`src/rtl/weighted_rr_arbiter_if.sv`:
```
// Request/grant bundle between the requesters and the weighted round-robin arbiter.
// The requester side drives the master modport and the arbiter uses the slave modport.
interface weighted_rr_arbiter_if #(
  parameter int request_lines = 4,
  parameter int WEIGHT_W      = 4
);
  localparam int IDX_W = $clog2(request_lines);

  logic [request_lines-1:0]          req;
  logic [request_lines*WEIGHT_W-1:0] weight;
  logic                              done;
  logic [request_lines-1:0]          grant;
  logic [IDX_W-1:0]                  grant_idx;
  logic                              grant_valid;
  logic [WEIGHT_W-1:0]               credit;

  modport master (
    output req, weight, done,
    input  grant, grant_idx, grant_valid, credit
  );

  modport slave (
    input  req, weight, done,
    output grant, grant_idx, grant_valid, credit
  );
endinterface

```
`src/rtl/weighted_rr_arbiter.sv`:
```
// Weighted round-robin arbiter: the owner keeps a registered one-hot grant for up to
// weight[i] completed transfers, releases early when it drops its request, then priority rotates.
module weighted_rr_arbiter #(
  parameter int request_lines = 4,
  parameter int WEIGHT_W      = 4
) (
  input logic                    clk,
  input logic                    rst,
  weighted_rr_arbiter_if.slave   bus
);
  localparam int N  = request_lines;
  localparam int W  = WEIGHT_W;
  localparam int IW = $clog2(N);

  typedef enum logic {IDLE, OWNED} state_t;

  state_t         state_q,  state_d;
  logic [IW-1:0]  ptr_q,    ptr_d;
  logic [IW-1:0]  idx_q,    idx_d;
  logic [N-1:0]   grant_q,  grant_d;
  logic [W-1:0]   credit_q, credit_d;

  logic [N-1:0]   mask, masked, pick_vec;
  logic [IW-1:0]  win;
  logic           found;
  logic [W-1:0]   win_weight, load_credit;

  // Candidate set is always req: on abandon the owner's bit is already low, and on
  // exhaustion the owner sits at ptr, which the search visits last.
  always_comb begin
    for (int i = 0; i < N; i++) mask[i] = (i > int'(ptr_q));
    masked   = bus.req & mask;
    pick_vec = (|masked) ? masked : bus.req;
    win      = '0;
    for (int i = N - 1; i >= 0; i--) begin
      if (pick_vec[i]) win = IW'(i);
    end
    found       = |bus.req;
    win_weight  = bus.weight[int'(win)*W +: W];
    load_credit = (win_weight == '0) ? W'(1) : win_weight;
  end

  always_comb begin
    // NOTE: every next-state variable takes its hold value first so no path infers a latch.
    state_d  = state_q;
    ptr_d    = ptr_q;
    idx_d    = idx_q;
    grant_d  = grant_q;
    credit_d = credit_q;

    unique case (state_q)
      IDLE: begin
        if (found) begin
          state_d  = OWNED;
          grant_d  = N'(1) << win;
          idx_d    = win;
          ptr_d    = win;
          credit_d = load_credit;
        end
      end
      OWNED: begin
        if (!bus.req[idx_q] || (bus.done && credit_q == W'(1))) begin
          if (found) begin
            grant_d  = N'(1) << win;
            idx_d    = win;
            ptr_d    = win;
            credit_d = load_credit;
          end else begin
            state_d  = IDLE;
            grant_d  = '0;
            credit_d = '0;
          end
        end else if (bus.done) begin
          credit_d = credit_q - W'(1);
        end
      end
      default: state_d = IDLE;
    endcase
  end

  // NOTE: state registers use non-blocking assignments so all flops update together.
  always_ff @(posedge clk) begin
    if (rst) begin
      state_q  <= IDLE;
      ptr_q    <= IW'(N - 1);
      idx_q    <= '0;
      grant_q  <= '0;
      credit_q <= '0;
    end else begin
      state_q  <= state_d;
      ptr_q    <= ptr_d;
      idx_q    <= idx_d;
      grant_q  <= grant_d;
      credit_q <= credit_d;
    end
  end

  assign bus.grant       = grant_q;
  assign bus.grant_idx   = idx_q;
  assign bus.grant_valid = |grant_q;
  assign bus.credit      = credit_q;

  a_grant_onehot0: assert property (@(posedge clk) disable iff (rst) $onehot0(grant_q));
endmodule
```
`src/flat_wrapper.sv`:
```
// flat-port wrapper written by rule: the top's interface ports become plain ports
module weighted_rr_arbiter_flat 
#(
  parameter int request_lines = 4,
  parameter int WEIGHT_W      = 4
)
  (clk, rst, bus_req, bus_weight, bus_done, bus_grant, bus_grant_idx, bus_grant_valid, bus_credit);
  weighted_rr_arbiter_if #(.request_lines(request_lines), .WEIGHT_W(WEIGHT_W)) bus_i ();
  input logic clk;
  input logic rst;
  input wire logic [$bits(bus_i.req)-1:0] bus_req;
  input wire logic [$bits(bus_i.weight)-1:0] bus_weight;
  input wire logic [$bits(bus_i.done)-1:0] bus_done;
  output wire logic [$bits(bus_i.grant)-1:0] bus_grant;
  output wire logic [$bits(bus_i.grant_idx)-1:0] bus_grant_idx;
  output wire logic [$bits(bus_i.grant_valid)-1:0] bus_grant_valid;
  output wire logic [$bits(bus_i.credit)-1:0] bus_credit;
  assign bus_i.req = bus_req;
  assign bus_i.weight = bus_weight;
  assign bus_i.done = bus_done;
  assign bus_grant = bus_i.grant;
  assign bus_grant_idx = bus_i.grant_idx;
  assign bus_grant_valid = bus_i.grant_valid;
  assign bus_credit = bus_i.credit;
  weighted_rr_arbiter #(.request_lines(request_lines), .WEIGHT_W(WEIGHT_W)) u_core (.clk(clk), .rst(rst), .bus(bus_i));
endmodule
```
`config.mk`:
```
export PLATFORM = asap7
export DESIGN_NAME = weighted_rr_arbiter_flat
export DESIGN_NICKNAME = d
export VERILOG_FILES = /design/src/rtl/weighted_rr_arbiter_if.sv /design/src/rtl/weighted_rr_arbiter.sv /design/src/flat_wrapper.sv
export SDC_FILE = /design/constraint.sdc
export NUM_CORES = 1
export LEC_CHECK = 0
export ABC_CLOCK_PERIOD_IN_PS = 623
export BUFFER_PORTS_ARGS = -buffer_cell BUFx3_ASAP7_75t_R
export CORE_UTILIZATION = 56
export CORNER = BC
export DETAILED_ROUTE_END_ITERATION = 16
export GPL_TIMING_DRIVEN = 0
export PLACE_DENSITY = 0.82
export SETUP_SLACK_MARGIN = 10.0
export SKIP_CTS_REPAIR_TIMING = 1
export SLEW_MARGIN = 20
export SYNTH_ARGS = -nofsm -noshare
export SYNTH_HDL_FRONTEND = slang
export SYNTH_SLANG_ARGS = --single-unit
export TNS_END_PERCENT = 20
```
`constraint.sdc`:
```
# times in ps, capacitances in fF
create_clock -name clk -period 623 [get_ports clk]
set_input_delay 93.45 -clock clk [delete_from_list [all_inputs] [get_ports clk]]
set_output_delay 93.45 -clock clk [all_outputs]
set_load 10 [all_outputs]
```
`asap7_excerpts/config.mk`:
```
# Some lines of asap7/config.mk
# A value set with ?= is a default, which the design's own settings replace.
export DONT_USE_CELLS          = *x1p*_ASAP7* *xp*_ASAP7*
export DONT_USE_CELLS          += SDF* ICG*
export IO_PLACER_H             ?= M4
export IO_PLACER_V             ?= M5
export MIN_ROUTING_LAYER       ?= M2
export MIN_CLK_ROUTING_LAYER   ?= M4
export MAX_ROUTING_LAYER       ?= M7
```
`asap7_excerpts/tech.lef`:
```
# Some lines of asap7/lef/asap7_tech_1x_201209.lef
LAYER M2
  TYPE ROUTING ;
  DIRECTION HORIZONTAL ;
  WIDTH 0.018 ;
  PITCH 0.045 0.036 ;
END M2
LAYER M3
  TYPE ROUTING ;
  DIRECTION VERTICAL ;
  PITCH 0.036 ;
  WIDTH 0.018 ;
END M3
LAYER M4
  TYPE ROUTING ;
  DIRECTION HORIZONTAL ;
  PITCH 0.048 ;
  WIDTH 0.024 ;
END M4
LAYER M5
  TYPE ROUTING ;
  DIRECTION VERTICAL ;
  PITCH 0.048 ;
  WIDTH 0.024 ;
END M5
LAYER M6
  TYPE ROUTING ;
  DIRECTION HORIZONTAL ;
  PITCH 0.064 ;
  WIDTH 0.032 ;
END M6
LAYER M7
  TYPE ROUTING ;
  DIRECTION VERTICAL ;
  PITCH 0.064 ;
  WIDTH 0.032 ;
  TYPE ROUTING ;
  DIRECTION VERTICAL ;
END M7
# Some lines of asap7/lef/asap7sc7p5t_28_R_1x_220121a.lef
SITE asap7sc7p5t
  CLASS CORE ;
  SIZE 0.054 BY 0.270 ;
END asap7sc7p5t
```
`asap7_excerpts/setRC.tcl`:
```
# Some lines of asap7/setRC.tcl
# kohm/um and fF/um, for estimates until the routed wires are extracted.
set_layer_rc -layer M2 -resistance 4.62311E-02 -capacitance 1.84542E-01
set_layer_rc -layer M3 -resistance 3.63251E-02 -capacitance 1.53955E-01
set_layer_rc -layer M4 -resistance 2.03083E-02 -capacitance 1.89434E-01
set_layer_rc -layer M5 -resistance 1.93005E-02 -capacitance 1.71593E-01
set_layer_rc -layer M6 -resistance 1.18619E-02 -capacitance 1.76146E-01
set_layer_rc -layer M7 -resistance 1.25311E-02 -capacitance 1.47030E-01
set_wire_rc -signal -resistance 3.23151E-02 -capacitance 1.73323E-01
set_wire_rc -clock -resistance 5.13971E-02 -capacitance 1.44549E-01
```
`asap7_excerpts/cells.lib`:
```
/* An excerpt, not the whole library; the values are those that the flow read. Cells: for some kinds
   of gate, the type with the most total area after synthesis of the first run. Some cells of the
   worst setup path after synthesis of the first run are included. Some of that path's arcs have
   their delay table, with only the index points near the path's slews and loads. Where several
   tables fit an arc's edges, the slowest sets its delay; tables that set no delay on this path are
   left out. Further tables are examples, with their first few index points only. All files have the
   units and conditions of the first. Everything else is left out. */
/* asap7/lib/NLDM/asap7sc7p5t_AO_RVT_FF_nldm_211120.lib.gz */
library (asap7sc7p5t_AO_RVT_FF_nldm_211120) {
  delay_model : table_lookup;
  capacitive_load_unit (1,ff);
  leakage_power_unit : "1pW";
  time_unit : "1ps";
  voltage_unit : "1V";
  input_threshold_pct_fall : 50;
  input_threshold_pct_rise : 50;
  nom_temperature : 0;
  nom_voltage : 0.77;
  output_threshold_pct_fall : 50;
  output_threshold_pct_rise : 50;
  slew_lower_threshold_pct_fall : 10;
  slew_lower_threshold_pct_rise : 10;
  slew_upper_threshold_pct_fall : 90;
  slew_upper_threshold_pct_rise : 90;
  operating_conditions (PVT_0P77V_0C) {
    process : 1;
    temperature : 0;
    voltage : 0.77;
  }
  lu_table_template (delay_template_7x7_x1) {
    variable_1 : input_net_transition;
    variable_2 : total_output_net_capacitance;
  }
  cell (AO21x1_ASAP7_75t_R) {
    area : 0.08748;
    pin (Y) {
      direction : output;
      function : "(A1 * A2) + (B)";
      timing () {
        related_pin : "A1";
        timing_sense : positive_unate;
        timing_type : combinational;
        cell_fall (delay_template_7x7_x1) {
          index_1 ("5, 10");
          index_2 ("0.72, 1.44");
          values ( \
            "14.2571, 16.4411", \
            "15.7496, 17.9323" \
          );
        }
      }
    }
    pin (A1) {
      direction : input;
      capacitance : 0.620008;
    }
    pin (A2) {
      direction : input;
      capacitance : 0.634173;
    }
    pin (B) {
      direction : input;
      capacitance : 0.634463;
    }
  }
}
/* asap7/lib/NLDM/asap7sc7p5t_INVBUF_RVT_FF_nldm_220122.lib.gz */
library (asap7sc7p5t_INVBUF_RVT_FF_nldm_211120) {
  lu_table_template (delay_template_7x7_x1) {
    variable_1 : input_net_transition;
    variable_2 : total_output_net_capacitance;
  }
  cell (BUFx8_ASAP7_75t_R) {
    area : 0.17496;
    pin (Y) {
      direction : output;
      function : "A";
      timing () {
        related_pin : "A";
        timing_sense : positive_unate;
        timing_type : combinational;
        cell_fall (delay_template_7x7_x1) {
          index_1 ("5, 10");
          index_2 ("5.76, 11.52");
          values ( \
            "18.1055, 20.7178", \
            "19.7393, 22.3462" \
          );
        }
      }
    }
    pin (A) {
      direction : input;
      capacitance : 0.938203;
    }
  }
  cell (INVx1_ASAP7_75t_R) {
    area : 0.04374;
    leakage_power () {
      value : 32.6162;
    }
    pin (Y) {
      direction : output;
      function : "!A";
    }
    pin (A) {
      direction : input;
      capacitance : 0.683716;
    }
  }
}
/* asap7/lib/NLDM/asap7sc7p5t_OA_RVT_FF_nldm_211120.lib.gz */
library (asap7sc7p5t_OA_RVT_FF_nldm_211120) {
  lu_table_template (delay_template_7x7_x1) {
    variable_1 : input_net_transition;
    variable_2 : total_output_net_capacitance;
  }
  cell (OA211x2_ASAP7_75t_R) {
    area : 0.11664;
    leakage_power () {
      value : 109.87;
    }
    pin (Y) {
      direction : output;
      function : "(A1 * B * C) + (A2 * B * C)";
      timing () {
        related_pin : "C";
        timing_sense : positive_unate;
        timing_type : combinational;
        when : "(A1 * A2 * B)";
        cell_fall (delay_template_7x7_x1) {
          index_1 ("5, 10, 20");
          index_2 ("1.44, 2.88");
          values ( \
            "27.1437, 30.0481", \
            "28.6706, 31.5883", \
            "31.9513, 34.8739" \
          );
        }
      }
    }
    pin (A1) {
      direction : input;
      capacitance : 0.541166;
    }
    pin (A2) {
      direction : input;
      capacitance : 0.570419;
    }
    pin (B) {
      direction : input;
      capacitance : 0.437017;
    }
    pin (C) {
      direction : input;
      capacitance : 0.447261;
    }
  }
  cell (OA21x2_ASAP7_75t_R) {
    area : 0.10206;
    pin (Y) {
      direction : output;
      function : "(A1 * B) + (A2 * B)";
      timing () {
        related_pin : "A1";
        timing_sense : positive_unate;
        timing_type : combinational;
        cell_fall (delay_template_7x7_x1) {
          index_1 ("10, 20");
          index_2 ("1.44, 2.88");
          values ( \
            "18.0556, 20.5361", \
            "20.2547, 22.7275" \
          );
        }
      }
    }
    pin (A1) {
      direction : input;
      capacitance : 0.618357;
    }
    pin (A2) {
      direction : input;
      capacitance : 0.64849;
    }
    pin (B) {
      direction : input;
      capacitance : 0.636321;
    }
  }
}
/* asap7/lib/NLDM/asap7sc7p5t_SIMPLE_RVT_FF_nldm_211120.lib.gz */
library (asap7sc7p5t_SIMPLE_RVT_FF_nldm_250407) {
  lu_table_template (delay_template_7x7) {
    variable_1 : input_net_transition;
    variable_2 : total_output_net_capacitance;
  }
  cell (NAND2x1_ASAP7_75t_R) {
    area : 0.08748;
    cell_leakage_power : 73.0228;
    leakage_power () {
      value : 73.0228;
    }
    pin (Y) {
      direction : output;
      function : "(!A) + (!B)";
    }
    pin (A) {
      direction : input;
      capacitance : 1.07898;
    }
    pin (B) {
      direction : input;
      capacitance : 1.08055;
    }
  }
  cell (OR2x2_ASAP7_75t_R) {
    area : 0.08748;
    pin (Y) {
      direction : output;
      function : "(A) + (B)";
      timing () {
        related_pin : "B";
        timing_sense : positive_unate;
        timing_type : combinational;
        cell_fall (delay_template_7x7) {
          index_1 ("5, 10");
          index_2 ("1.44, 2.88, 5.76");
          values ( \
            "16.225, 18.6723, 22.7741", \
            "17.7157, 20.1673, 24.2669" \
          );
        }
      }
    }
    pin (A) {
      direction : input;
      capacitance : 0.574119;
    }
    pin (B) {
      direction : input;
      capacitance : 0.572042;
    }
  }
}
/* asap7/lib/NLDM/asap7sc7p5t_SEQ_RVT_FF_nldm_220123.lib */
library (asap7sc7p5t_SEQ_RVT_FF_nldm_220123) {
  power_lut_template (passive_power_template_7x1) {
    variable_1 : input_transition_time;
  }
  cell (DFFHQNx1_ASAP7_75t_R) {
    area : 0.2916;
    leakage_power () {
      value : 150.698;
    }
    pin (QN) {
      direction : output;
      function : "IQN";
    }
    pin (CLK) {
      direction : input;
      capacitance : 0.52201;
      internal_power () {
        when : "(!D * !QN)";
        fall_power (passive_power_template_7x1) {
          index_1 ("5, 10, 20");
          values ( \
            "0.729938, 0.724046, 0.718802" \
          );
        }
      }
    }
    pin (D) {
      direction : input;
      capacitance : 0.62135;
    }
    ff (IQN,IQNN) {
      clocked_on : "CLK";
      next_state : "!D";
    }
  }
}
```
* Cells and area after synthesis of the first run, for the excerpt's cell types *
instances and area
  cell type         count  total area (um2)
  DFFHQNx1          13     3.791
  NAND2x1           16     1.400
  OA211x2           11     1.283
  OA21x2            10     1.021
  INVx1             18     0.787
  AO21x1            7      0.612
  OR2x2             4      0.350
  BUFx8             1      0.175
  other types (21)  51     5.701
  total             131    15.119

* Slew, load and delay along the worst setup path after synthesis of the first run *
No wires, ideal clock.

start of the path
  kind = input -> register
  arrival at the input port = 93.4 ps

arcs
  cell type  pins     edge in and out  slew at the input (ps)  load capacitance (fF)  cell delay (ps)  output arrival (ps)
  OR2x2      A -> Y   fall -> fall     0.0                     0.44                   13.7             107.2
  OA211x2    C -> Y   fall -> fall     5.5                     0.94                   26.3             133.5
  BUFx8      A -> Y   fall -> fall     10.0                    5.83                   19.8             153.2
  OR2x2      B -> Y   fall -> fall     9.5                     0.61                   16.2             169.4
  AO21x1     A1 -> Y  fall -> fall     6.0                     0.43                   13.7             183.1
  OA211x2    B -> Y   fall -> fall     6.5                     1.85                   26.9             209.9
  OA21x2     A1 -> Y  fall -> fall     12.3                    1.09                   18.0             227.9
  AOI21x1    A2 -> Y  fall -> rise     7.4                     0.62                   7.9              235.8

end of the path
  arrival time = 235.8 ps
  data required time = 607.6 ps
  path slack = 371.8 ps

==> out/metrics.cfg, run 1 <==
[timing]
final-hold-violation-count=0
rsz0062_at_grt=no
period_minus_slack_ps=238
fin_skew_ps=1.69
fin_tns_setup_ps=0
slew_viol_final=0
whs_ps=43.0
max_freq_mhz=4210
tightest_slew_ps=54.8
fin_crit_sh_pct=38.2
setup_viol=0
slew_headroom_pct=82.9

[pwr]
combPwrFrac_pct=60.4
share_seq_of_total_power_pct=28.3
p_leak_nw=11.7
swShare_pct=43.3
cellInternalPower_mw=0.0941
power_density_nw_per_um2=8570
power_frac_clock_pct=11.3
peakVddDrop_mv=3.91
p_switching_mw=0.0718

[yosys]
synth_top_area_share_pct=25.1
ys_types=29
ys_seq_area_share_pct=25.1
synthCells=131
syn_area_um2=15.1
yosysTopAreaCell=DFFHQNx1
synth_nets=154
syn_avg_cell_area_um2=0.115
yosys_warnings=1
ys_top_cells_by_area=DFFHQNx1 (25%), NAND2x1 (9.3%), OA211x2 (8.5%), OA21x2 (6.8%), INVx1 (5.2%)
yosys_register_bits=13

[setup_path]
cpMaxStageDelayCell=OA211x2
start_kind=input pin
endpoint_kind=register
critPathTopFamily=compound AO/OA/AOI/OAI gates
worstPathRequired_ps=645
criticalPathCategory=in -> reg
path_max_fanout=6
slowest_delay_ps=28
critPathArrivalTime_ps=260
critPathBufInv=2
crit_chain=BUFx3, OR2x2, OA211x2, BUFx8, OR2x2, AO21x1, OA211x2, OA21x2, AOI21x1
regToRegSetupSlack_ps=407

[floorplan]
num_rows=18
initial_core_util_pct=60.6
die_x_um=7.20
die_h_um=7.20
coreArea_um2=24.9
ioPinCount=34
die-area_um2=51.8

[global_route]
grt_max_degree=11
grt-busiest-layer=M3
gr-usage-all-layers_pct=7.82
gr-usage-m3_pct=15.7
grt.m4_usage_pct=2.62
first_global_vias=1287
grt_overflow=0
global_route.usage.m2_pct=15.2
grt_pass1_wl_um=520

[route]
routed-via-count=1263
route.detailed.drc=0
dr.pass1.iters=3
drtIter0Drc=22
vias_per_cell=6.19
ant_nets=0
wl_um=296
wire_per_inst_um=1.45

[cells_and_area]
layout-area-overhead-vs-synth_pct=28.0
layout-drive-gt1-share_pct=45.2
final_core_util_pct=77.6
fin_nets=192
diodes=0
fillers=146

[cts]
cts_tree=built
h-tree-depth=1
cts_buffers=3
clk_latency_ps=30
root_buffer=BUFx2
path_clk_slew_ps=17
cts_sinks=13
clock_path_buffers=2

[status]
status=completed

[placed_design]
place_congestion=0.525
portBuffers=33
dp_hpwl_um=249

[flow_run]
drv_cap=0

[worst_hold_path]
min_path_type=reg -> reg

[placed cells by master, fill, tap and decap left out, drive strengths merged]
| cell type | synthesis | layout |
|---|---|---|
| AND2 | 2 | 2 |
| AND3 | 5 | 5 |
| AND4 | 2 | 2 |
| AND5 | 1 | 1 |
| AO21 | 8 | 8 |
| AO31 | 1 | 1 |
| AO32 | 2 | 2 |
| AOI21 | 6 | 6 |
| AOI211 | 2 | 2 |
| AOI221 | 1 | 1 |
| BUF | 6 | 43 |
| DFFHQN | 13 | 13 |
| INV | 20 | 20 |
| NAND2 | 16 | 16 |
| NAND3 | 1 | 1 |
| NOR2 | 9 | 9 |
| OA21 | 10 | 10 |
| OA211 | 11 | 11 |
| OAI21 | 5 | 5 |
| OAI22 | 1 | 1 |
| OR2 | 4 | 4 |
| OR3 | 3 | 3 |
| XNOR2 | 2 | 2 |
[power by group through the flow]
stage	clock, mW	sequential [mW]	combinational (mW)
2_1_floorplan	0	0.0473	0.0816
3_3_place_gp	0	0.0480	0.0991
3_5_place_dp	0	0.0481	0.100
4_1_cts	0.0191	0.0470	0.100
5_1_grt	0.0200	0.0474	0.104
6_report	0.0187	0.0470	0.100
[path summary, 6_finish.rpt]
| kind | endpoint | start | depth (start not counted) |
|---|---|---|---|
| max reg2reg | u_core.bus.credit[2]$_SDFFE_PP0P_ | u_core.ptr_q[0]$_SDFFE_PP1P_ | 7 |
| min | u_core.bus.credit[3]$_SDFFE_PP0P_ | u_core.bus.credit[3]$_SDFFE_PP0P_ | 1 |
| max | u_core.bus.credit[2]$_SDFFE_PP0P_ | bus_req[3] | 9 |
| min reg2reg | u_core.bus.credit[3]$_SDFFE_PP0P_ | u_core.bus.credit[3]$_SDFFE_PP0P_ | 1 |
[logic make-up (layout without fill, tap and decap cells)]
kind of cell | after synthesis | count (layout) | share of synthesized area [%]
buffers and inverters | 26 | 63 | 10.9
xor gates and xnor gates | 2 | 2 | 2.12
and+or+nand+nor | 43 | 43 | 25.7
DFF | 13 | 13 | 25.1
AOI/OAI and AO/OA | 47 | 47 | 36.2
[cell type report]
type	count	area [µm²]	area share [%]
plain buffers	6	0.744	3.84
clock buffers	4	0.292	1.51
inverters	20	0.904	4.67
multi-input cells	92	9.68	50.0
flip-flops and latches	13	3.79	19.6
well taps	36	1.05	5.43
repair buffers	33	2.89	14.9
[worst register-to-register path, stage by stage (launching register included)]
cell and delay (ps):
DFFHQNx1 53, AOI221x1 35, OA21x2 27, BUFx6f 16, OR3x1 21, OA211x2 29
OA21x2 18, AOI21x1 8
[per-stage QoR]
| stage | setup slack, ps | instances | cell area (µm²) | power, mW |
|---|---|---|---|---|
| floorplan | 372 | 131 | 15.1 | 0.129 |
| global placement | 349 | 200 | 19.1 | 0.147 |
| detailed placement | 349 | 200 | 19.1 | 0.148 |
| CTS | 387 | 204 | 19.3 | 0.166 |
| global route | 383 | 204 | 19.3 | 0.171 |
| finish | 385 | 204 | 19.3 | 0.166 |
[Yosys cell counts]
cell type and n:
AND2x2 2, AND3x1 5, AND4x1 2, AND5x1 1, AO21x1 7, AO21x2 1, AO31x2 1, AO32x1 2
AOI211x1 2, AOI21x1 6, AOI221x1 1, BUFx2 1, BUFx3 1, BUFx4f 1, BUFx6f 2, BUFx8 1
DFFHQNx1 13, INVx1 18, INVx2 2, NAND2x1 16, NAND3x1 1, NOR2x1 9, OA211x2 11, OA21x2 10
OAI21x1 5, OAI22x1 1, OR2x2 4, OR3x1 3, XNOR2x2 2
[flip-flops by register name (all words and copies together), names as in the netlist]
name                  flops
u_core.bus.credit         4
u_core.bus.grant          4
u_core.bus.grant_idx      2
u_core.ptr_q              2
u_core.state_q            1
[layer usage]
metal  routed length, µm  up-vias
M1                     -      524
M2                   101      640
M3                   142       79
M4                    32       20
M5                    20        0
M6                     0        0
M7                     0        -
Note: power is estimated with default switching activity, not from simulation.
==> run 2: changes to the inputs <==
--- a/config.mk
+++ b/config.mk
@@ -5,13 +5,13 @@
 export SDC_FILE = /design/constraint.sdc
 export NUM_CORES = 1
 export LEC_CHECK = 0
-export ABC_CLOCK_PERIOD_IN_PS = 623
+export ABC_CLOCK_PERIOD_IN_PS = 230
 export BUFFER_PORTS_ARGS = -buffer_cell BUFx3_ASAP7_75t_R
-export CORE_UTILIZATION = 56
+export CORE_UTILIZATION = 52
 export CORNER = BC
 export DETAILED_ROUTE_END_ITERATION = 16
 export GPL_TIMING_DRIVEN = 0
-export PLACE_DENSITY = 0.82
+export PLACE_DENSITY = 0.77
 export SETUP_SLACK_MARGIN = 10.0
 export SKIP_CTS_REPAIR_TIMING = 1
 export SLEW_MARGIN = 20
==> constraint.sdc (replaced) <==
# times in ps, capacitances in fF
create_clock -name clk -period 230 [get_ports clk]
set_input_delay 34.5 -clock clk [delete_from_list [all_inputs] [get_ports clk]]
set_output_delay 34.5 -clock clk [all_outputs]
set_load 10 [all_outputs]
==> out/metrics.cfg, run 2 (synthesis gave the netlist of run 1 again) <==
[cts]
cts_tree=built
clock_path_buffers=2  ; unchanged
path_clk_slew_ps=18  ; about the same
h-tree-depth=1  ; unchanged
cts_sinks=13  ; unchanged
clk_latency_ps=31  ; about the same
root_buffer=BUFx2
cts_buffers=3  ; unchanged

[placed_design]
place_congestion=0.507  ; -3.4%
dp_hpwl_um=252  ; +1.5%
portBuffers=33  ; unchanged
pre_cts_slack_ps=11.9  ; -337 ps

[timing]
setup_ws_ps=17.0  ; -368 ps
final-hold-violation-count=0  ; unchanged
rsz0062_at_grt=yes
max_freq_mhz=4690
period_minus_slack_ps=213
slew_headroom_pct=83.0  ; +0.14 points
fin_skew_ps=2.07  ; +0.371 ps
tightest_slew_ps=54.4  ; -0.458 ps
slew_viol_final=0  ; unchanged
fin_crit_sh_pct=92.6
fin_tns_setup_ps=0  ; unchanged
setup_viol=0  ; unchanged

[setup_path]
r2r_start=u_core.ptr_q[0]$_SDFFE_PP1P_
endpoint_kind=register
worstPathRequired_ps=253  ; -392 ps
r2r_cells=8  ; +1
critPathArrivalTime_ps=236  ; -24 ps
regToRegSetupSlack_ps=17  ; -390 ps
criticalPathCategory=reg -> reg
crit_end=u_core.bus.credit[2]$_SDFFE_PP0P_
critPathLaunch=u_core.ptr_q[0]$_SDFFE_PP1P_
start_kind=register
timing.rr.end=u_core.bus.credit[2]$_SDFFE_PP0P_
path_max_fanout=8  ; +2

[global_route]
grt_pass1_wl_um=502  ; -3.5%
first_global_vias=1231  ; -4.4%
grt_overflow=0  ; unchanged
grt_max_degree=11  ; unchanged
gr-usage-all-layers_pct=7.39  ; -0.43 points

[route]
ant_nets=0  ; unchanged
vias_per_cell=5.93  ; -4.2%
routed-via-count=1222  ; -3.2%
wl_um=292  ; -1.4%
wire_per_inst_um=1.42  ; -2.3%
dr.pass1.iters=2  ; -1
route.detailed.drc=0  ; unchanged
drtIter0Drc=8  ; -64%

[floorplan]
die-area_um2=54.6  ; +5.5%
initial_core_util_pct=55.1  ; -5.5 points
coreArea_um2=27.4  ; +10%
ioPinCount=34  ; unchanged
num_rows=19  ; +1
die_h_um=7.39  ; +2.7%
die_x_um=7.39  ; +2.7%

[pwr]
peakVddDrop_mv=9.42  ; +140%
power_density_nw_per_um2=23100  ; +170%
p_leak_nw=11.7  ; +0.11%

[cells_and_area]
diodes=0  ; unchanged
layout-area-overhead-vs-synth_pct=28.5
layout-drive-gt1-share_pct=45.8  ; +0.60 points
final_core_util_pct=70.8  ; -6.8 points
final_common_cell=BUFx3
final_cell_mix=BUFx3 (34), INVx1 (17), NAND2x1 (16)
fin_nets=192  ; unchanged

[worst_hold_path]
min_path_type=in -> reg
min_path_cells=2  ; +1

[status]
status=completed

[flow_run]
drv_cap=0  ; unchanged

[run 2: cell count changes in the layout (fill, tap and decap cells not counted)]
cell	previous run	this run
INVx1	18	17
INVx2	2	3
[run 2: power by group]
part	internal [mW]	switching, mW	total (mW)	leakage (nW)
combinational	0.122	0.148	0.270	9.53
sequential	0.110	0.0181	0.128	2.04
clock	0.0231	0.0285	0.0516	0.174
total	0.255	0.194	0.449	11.7
[run 2: how the worst min path moves through the flow]
stage	startpoint	end	slack (ps)
finish	rst	u_core.bus.credit[3]$_SDFFE_PP0P_	13
global route	rst	u_core.bus.credit[3]$_SDFFE_PP0P_	12
CTS	rst	u_core.bus.credit[3]$_SDFFE_PP0P_	13
detailed placement	u_core.bus.credit[3]$_SDFFE_PP0P_	u_core.bus.credit[3]$_SDFFE_PP0P_	43
global placement	u_core.bus.credit[3]$_SDFFE_PP0P_	u_core.bus.credit[3]$_SDFFE_PP0P_	43
floorplan	rst	u_core.bus.credit[3]$_SDFFE_PP0P_	30
[run 2: final cells by class]
type,count,area (µm²)
Sequential cell,13,3.79
Multi-Input combinational cell,92,9.68
Tap cell,38,1.11
Inverter,20,0.919
Clock buffer,4,0.292
Fill cell,167,8.00
Buffer,6,0.744
Timing Repair Buffer,33,2.89
[run 2: critical path, cell delays in order, from the launching register on]
cell,delay [ps]
DFFHQNx1,54
NAND2x1,8
OA211x2,30
OA21x2,19
BUFx6f,15
OR3x1,20
OA211x2,29
OA21x2,18
AOI21x1,8
[run 2: per-stage QoR]
stage	std cells	instance area (µm²)	power, mW	hold WS [ps]
2_1_floorplan	131	15.1	0.350	29.8
3_3_place_gp	202	19.1	0.400	43.1
3_5_place_dp	202	19.1	0.402	42.8
4_1_cts	206	19.4	0.451	12.7
5_1_grt	206	19.4	0.464	12.4
6_report	206	19.4	0.449	12.8
[run 2: routing by layer]
metal | part of all wire [%] | routed length [µm] | GRT usage [%]
M5 | 5.1 | 15 | 3.51
M4 | 9.9 | 29 | 2.71
M7 | 0 | 0 | 0
M3 | 47 | 138 | 14.5
M6 | 0 | 0 | 0
M2 | 37 | 109 | 15.6
==> run 3: changes to the inputs <==
--- a/config.mk
+++ b/config.mk
@@ -11,7 +11,7 @@
 export CORNER = BC
 export DETAILED_ROUTE_END_ITERATION = 16
 export GPL_TIMING_DRIVEN = 0
-export PLACE_DENSITY = 0.77
+export PLACE_DENSITY = 0.82
 export SETUP_SLACK_MARGIN = 10.0
 export SKIP_CTS_REPAIR_TIMING = 1
 export SLEW_MARGIN = 20
==> out/metrics.cfg, run 3 (synthesis gave the netlist of run 1 again) <==
[global_route]
grt_overflow=0  ; unchanged
global_route.usage.m2_pct=15.2  ; -0.42 points
first_global_vias=1265  ; +2.8%
grt-busiest-layer=M2
grt.m4_usage_pct=2.95  ; +0.24 points
grt_pass1_wl_um=511  ; +1.8%
gr-usage-all-layers_pct=7.40  ; +0.0088 points
gr-usage-m3_pct=15.1  ; +0.61 points
grt_max_degree=11  ; unchanged

[cts]
cts_tree=built
path_clk_slew_ps=18  ; about the same
cts_sinks=13  ; unchanged
root_buffer=BUFx2
clock_path_buffers=2  ; unchanged
clk_latency_ps=30  ; about the same
cts_buffers=3  ; unchanged
h-tree-depth=1  ; unchanged

[floorplan]
die_h_um=7.39  ; unchanged
die_x_um=7.39  ; unchanged
initial_core_util_pct=55.1  ; unchanged
ioPinCount=34  ; unchanged
coreArea_um2=27.4  ; unchanged
die-area_um2=54.6  ; unchanged
num_rows=19  ; unchanged

[setup_path]
critPathArrivalTime_ps=233  ; -3 ps
path_max_fanout=8  ; unchanged
critPathLaunch=u_core.bus.grant_idx[0]$_SDFFE_PP0P_
worstPathRequired_ps=250  ; -3 ps
start_kind=register
crit_end=u_core.bus.credit[3]$_SDFFE_PP0P_
regToRegSetupSlack_ps=17  ; about the same
timing.rr.end=u_core.bus.credit[3]$_SDFFE_PP0P_
criticalPathCategory=reg -> reg
endpoint_kind=register
r2r_start=u_core.bus.grant_idx[0]$_SDFFE_PP0P_
r2r_cells=8  ; unchanged

[flow_run]
drv_cap=0  ; unchanged

[cells_and_area]
diodes=0  ; unchanged
final_cell_area_um2=19.4  ; unchanged
layout-drive-gt1-share_pct=45.8  ; unchanged
layout-area-overhead-vs-synth_pct=28.5  ; unchanged
final_common_cell=BUFx3
fin_nets=192  ; unchanged
final_cell_mix=BUFx3 (34), INVx1 (17), NAND2x1 (16)

[placed_design]
place_congestion=0.505  ; -0.41%
pre_cts_slack_ps=13.0  ; +1.08 ps
placed_area_um2=19.1  ; unchanged
portBuffers=33  ; unchanged
dp_hpwl_um=258  ; +2.3%

[route]
wl_um=293  ; +0.34%
drtIter0Drc=37  ; +29
routed-via-count=1222  ; unchanged
dr.pass1.iters=3  ; +1
vias_per_cell=5.93  ; unchanged
route.detailed.drc=0  ; unchanged
wire_per_inst_um=1.42  ; +0.34%
ant_nets=0  ; unchanged

[timing]
slew_viol_final=0  ; unchanged
fin_crit_sh_pct=92.5  ; about the same
whs_ps=13.2  ; +0.408 ps
setup_ws_ps=17.1  ; +0.157 ps
setup_viol=0  ; unchanged
fin_tns_setup_ps=0  ; unchanged
tightest_slew_ps=56.5  ; +2.11 ps
max_freq_mhz=4700  ; about the same
period_minus_slack_ps=213  ; -0.157 ps
slew_headroom_pct=82.3  ; -0.66 points
fin_skew_ps=1.97  ; -0.0956 ps
rsz0062_at_grt=yes
final-hold-violation-count=0  ; unchanged

[pwr]
swShare_pct=43.2  ; about the same
share_seq_of_total_power_pct=28.5  ; about the same
p_switching_mw=0.194  ; about the same
p_leak_nw=11.7  ; unchanged
cellInternalPower_mw=0.255  ; about the same
total_power_mw=0.449  ; about the same
combPwrFrac_pct=60.3  ; +0.3 points
power_frac_clock_pct=11.2  ; -0.3 points
peakVddDrop_mv=10.9  ; +16%
power_density_nw_per_um2=23100  ; about the same

[status]
status=completed

[worst_hold_path]
min_path_type=in -> reg

[run 3: cell counts in the layout (fill, tap and decap cells not counted)]
Identical to the previous run, type by type.
[run 3: worst min path at each step]
stage / start / end / slack (ps) / cells past startpoint
5_1_grt: rst / u_core.bus.credit[3]$_SDFFE_PP0P_ / 14 / 2
2_1_floorplan: rst / u_core.bus.credit[3]$_SDFFE_PP0P_ / 30 / 1
4_1_cts: rst / u_core.bus.credit[3]$_SDFFE_PP0P_ / 14 / 2
3_5_place_dp: u_core.bus.credit[3]$_SDFFE_PP0P_ / u_core.bus.credit[3]$_SDFFE_PP0P_ / 45 / 1
6_report: rst / u_core.bus.credit[3]$_SDFFE_PP0P_ / 13 / 2
3_3_place_gp: u_core.bus.credit[3]$_SDFFE_PP0P_ / u_core.bus.credit[3]$_SDFFE_PP0P_ / 43 / 1
[run 3: critical path, stage by stage, from the launching register on]
cell and delay [ps]:
DFFHQNx1 50, NAND2x1 15, OA211x2 21, OR3x1 24, OA21x2 22, BUFx3 18
NOR2x1 15, OA211x2 26, AOI211x1 11
[run 3: area by class of cell]
| cell class | count | area (µm²) |
|---|---|---|
| multi-input combinational | 92 | 9.68 |
| clock buffer | 4 | 0.292 |
| fill | 149 | 8.00 |
| inverter | 20 | 0.919 |
| timing repair buffer | 33 | 2.89 |
| tap | 38 | 1.11 |
| sequential | 13 | 3.79 |
| buffer | 6 | 0.744 |
[run 3: layer usage]
metal | routed length [µm] | part of all wire (%)
M2 | 107 | 37
M3 | 142 | 48
M4 | 31 | 11
M5 | 12 | 4.1
M6 | 0 | 0
M7 | 0 | 0
[run 3: metrics by stage]
| step | util, % | cells |
|---|---|---|
| finish | 70.8 | 206 |
| global route | 70.8 | 206 |
| CTS | 70.8 | 206 |
| detailed placement | 69.8 | 202 |
| global placement | 69.8 | 202 |
| floorplan | - | 131 |
[run 3: power by group through the flow]
stage / clock, mW / combinational (mW) / sequential [mW]
floorplan: 0 / 0.221 / 0.129
global placement: 0 / 0.269 / 0.131
detailed placement: 0 / 0.271 / 0.131
CTS: 0.0512 / 0.272 / 0.128
global route: 0.0541 / 0.281 / 0.129
finish: 0.0503 / 0.271 / 0.128
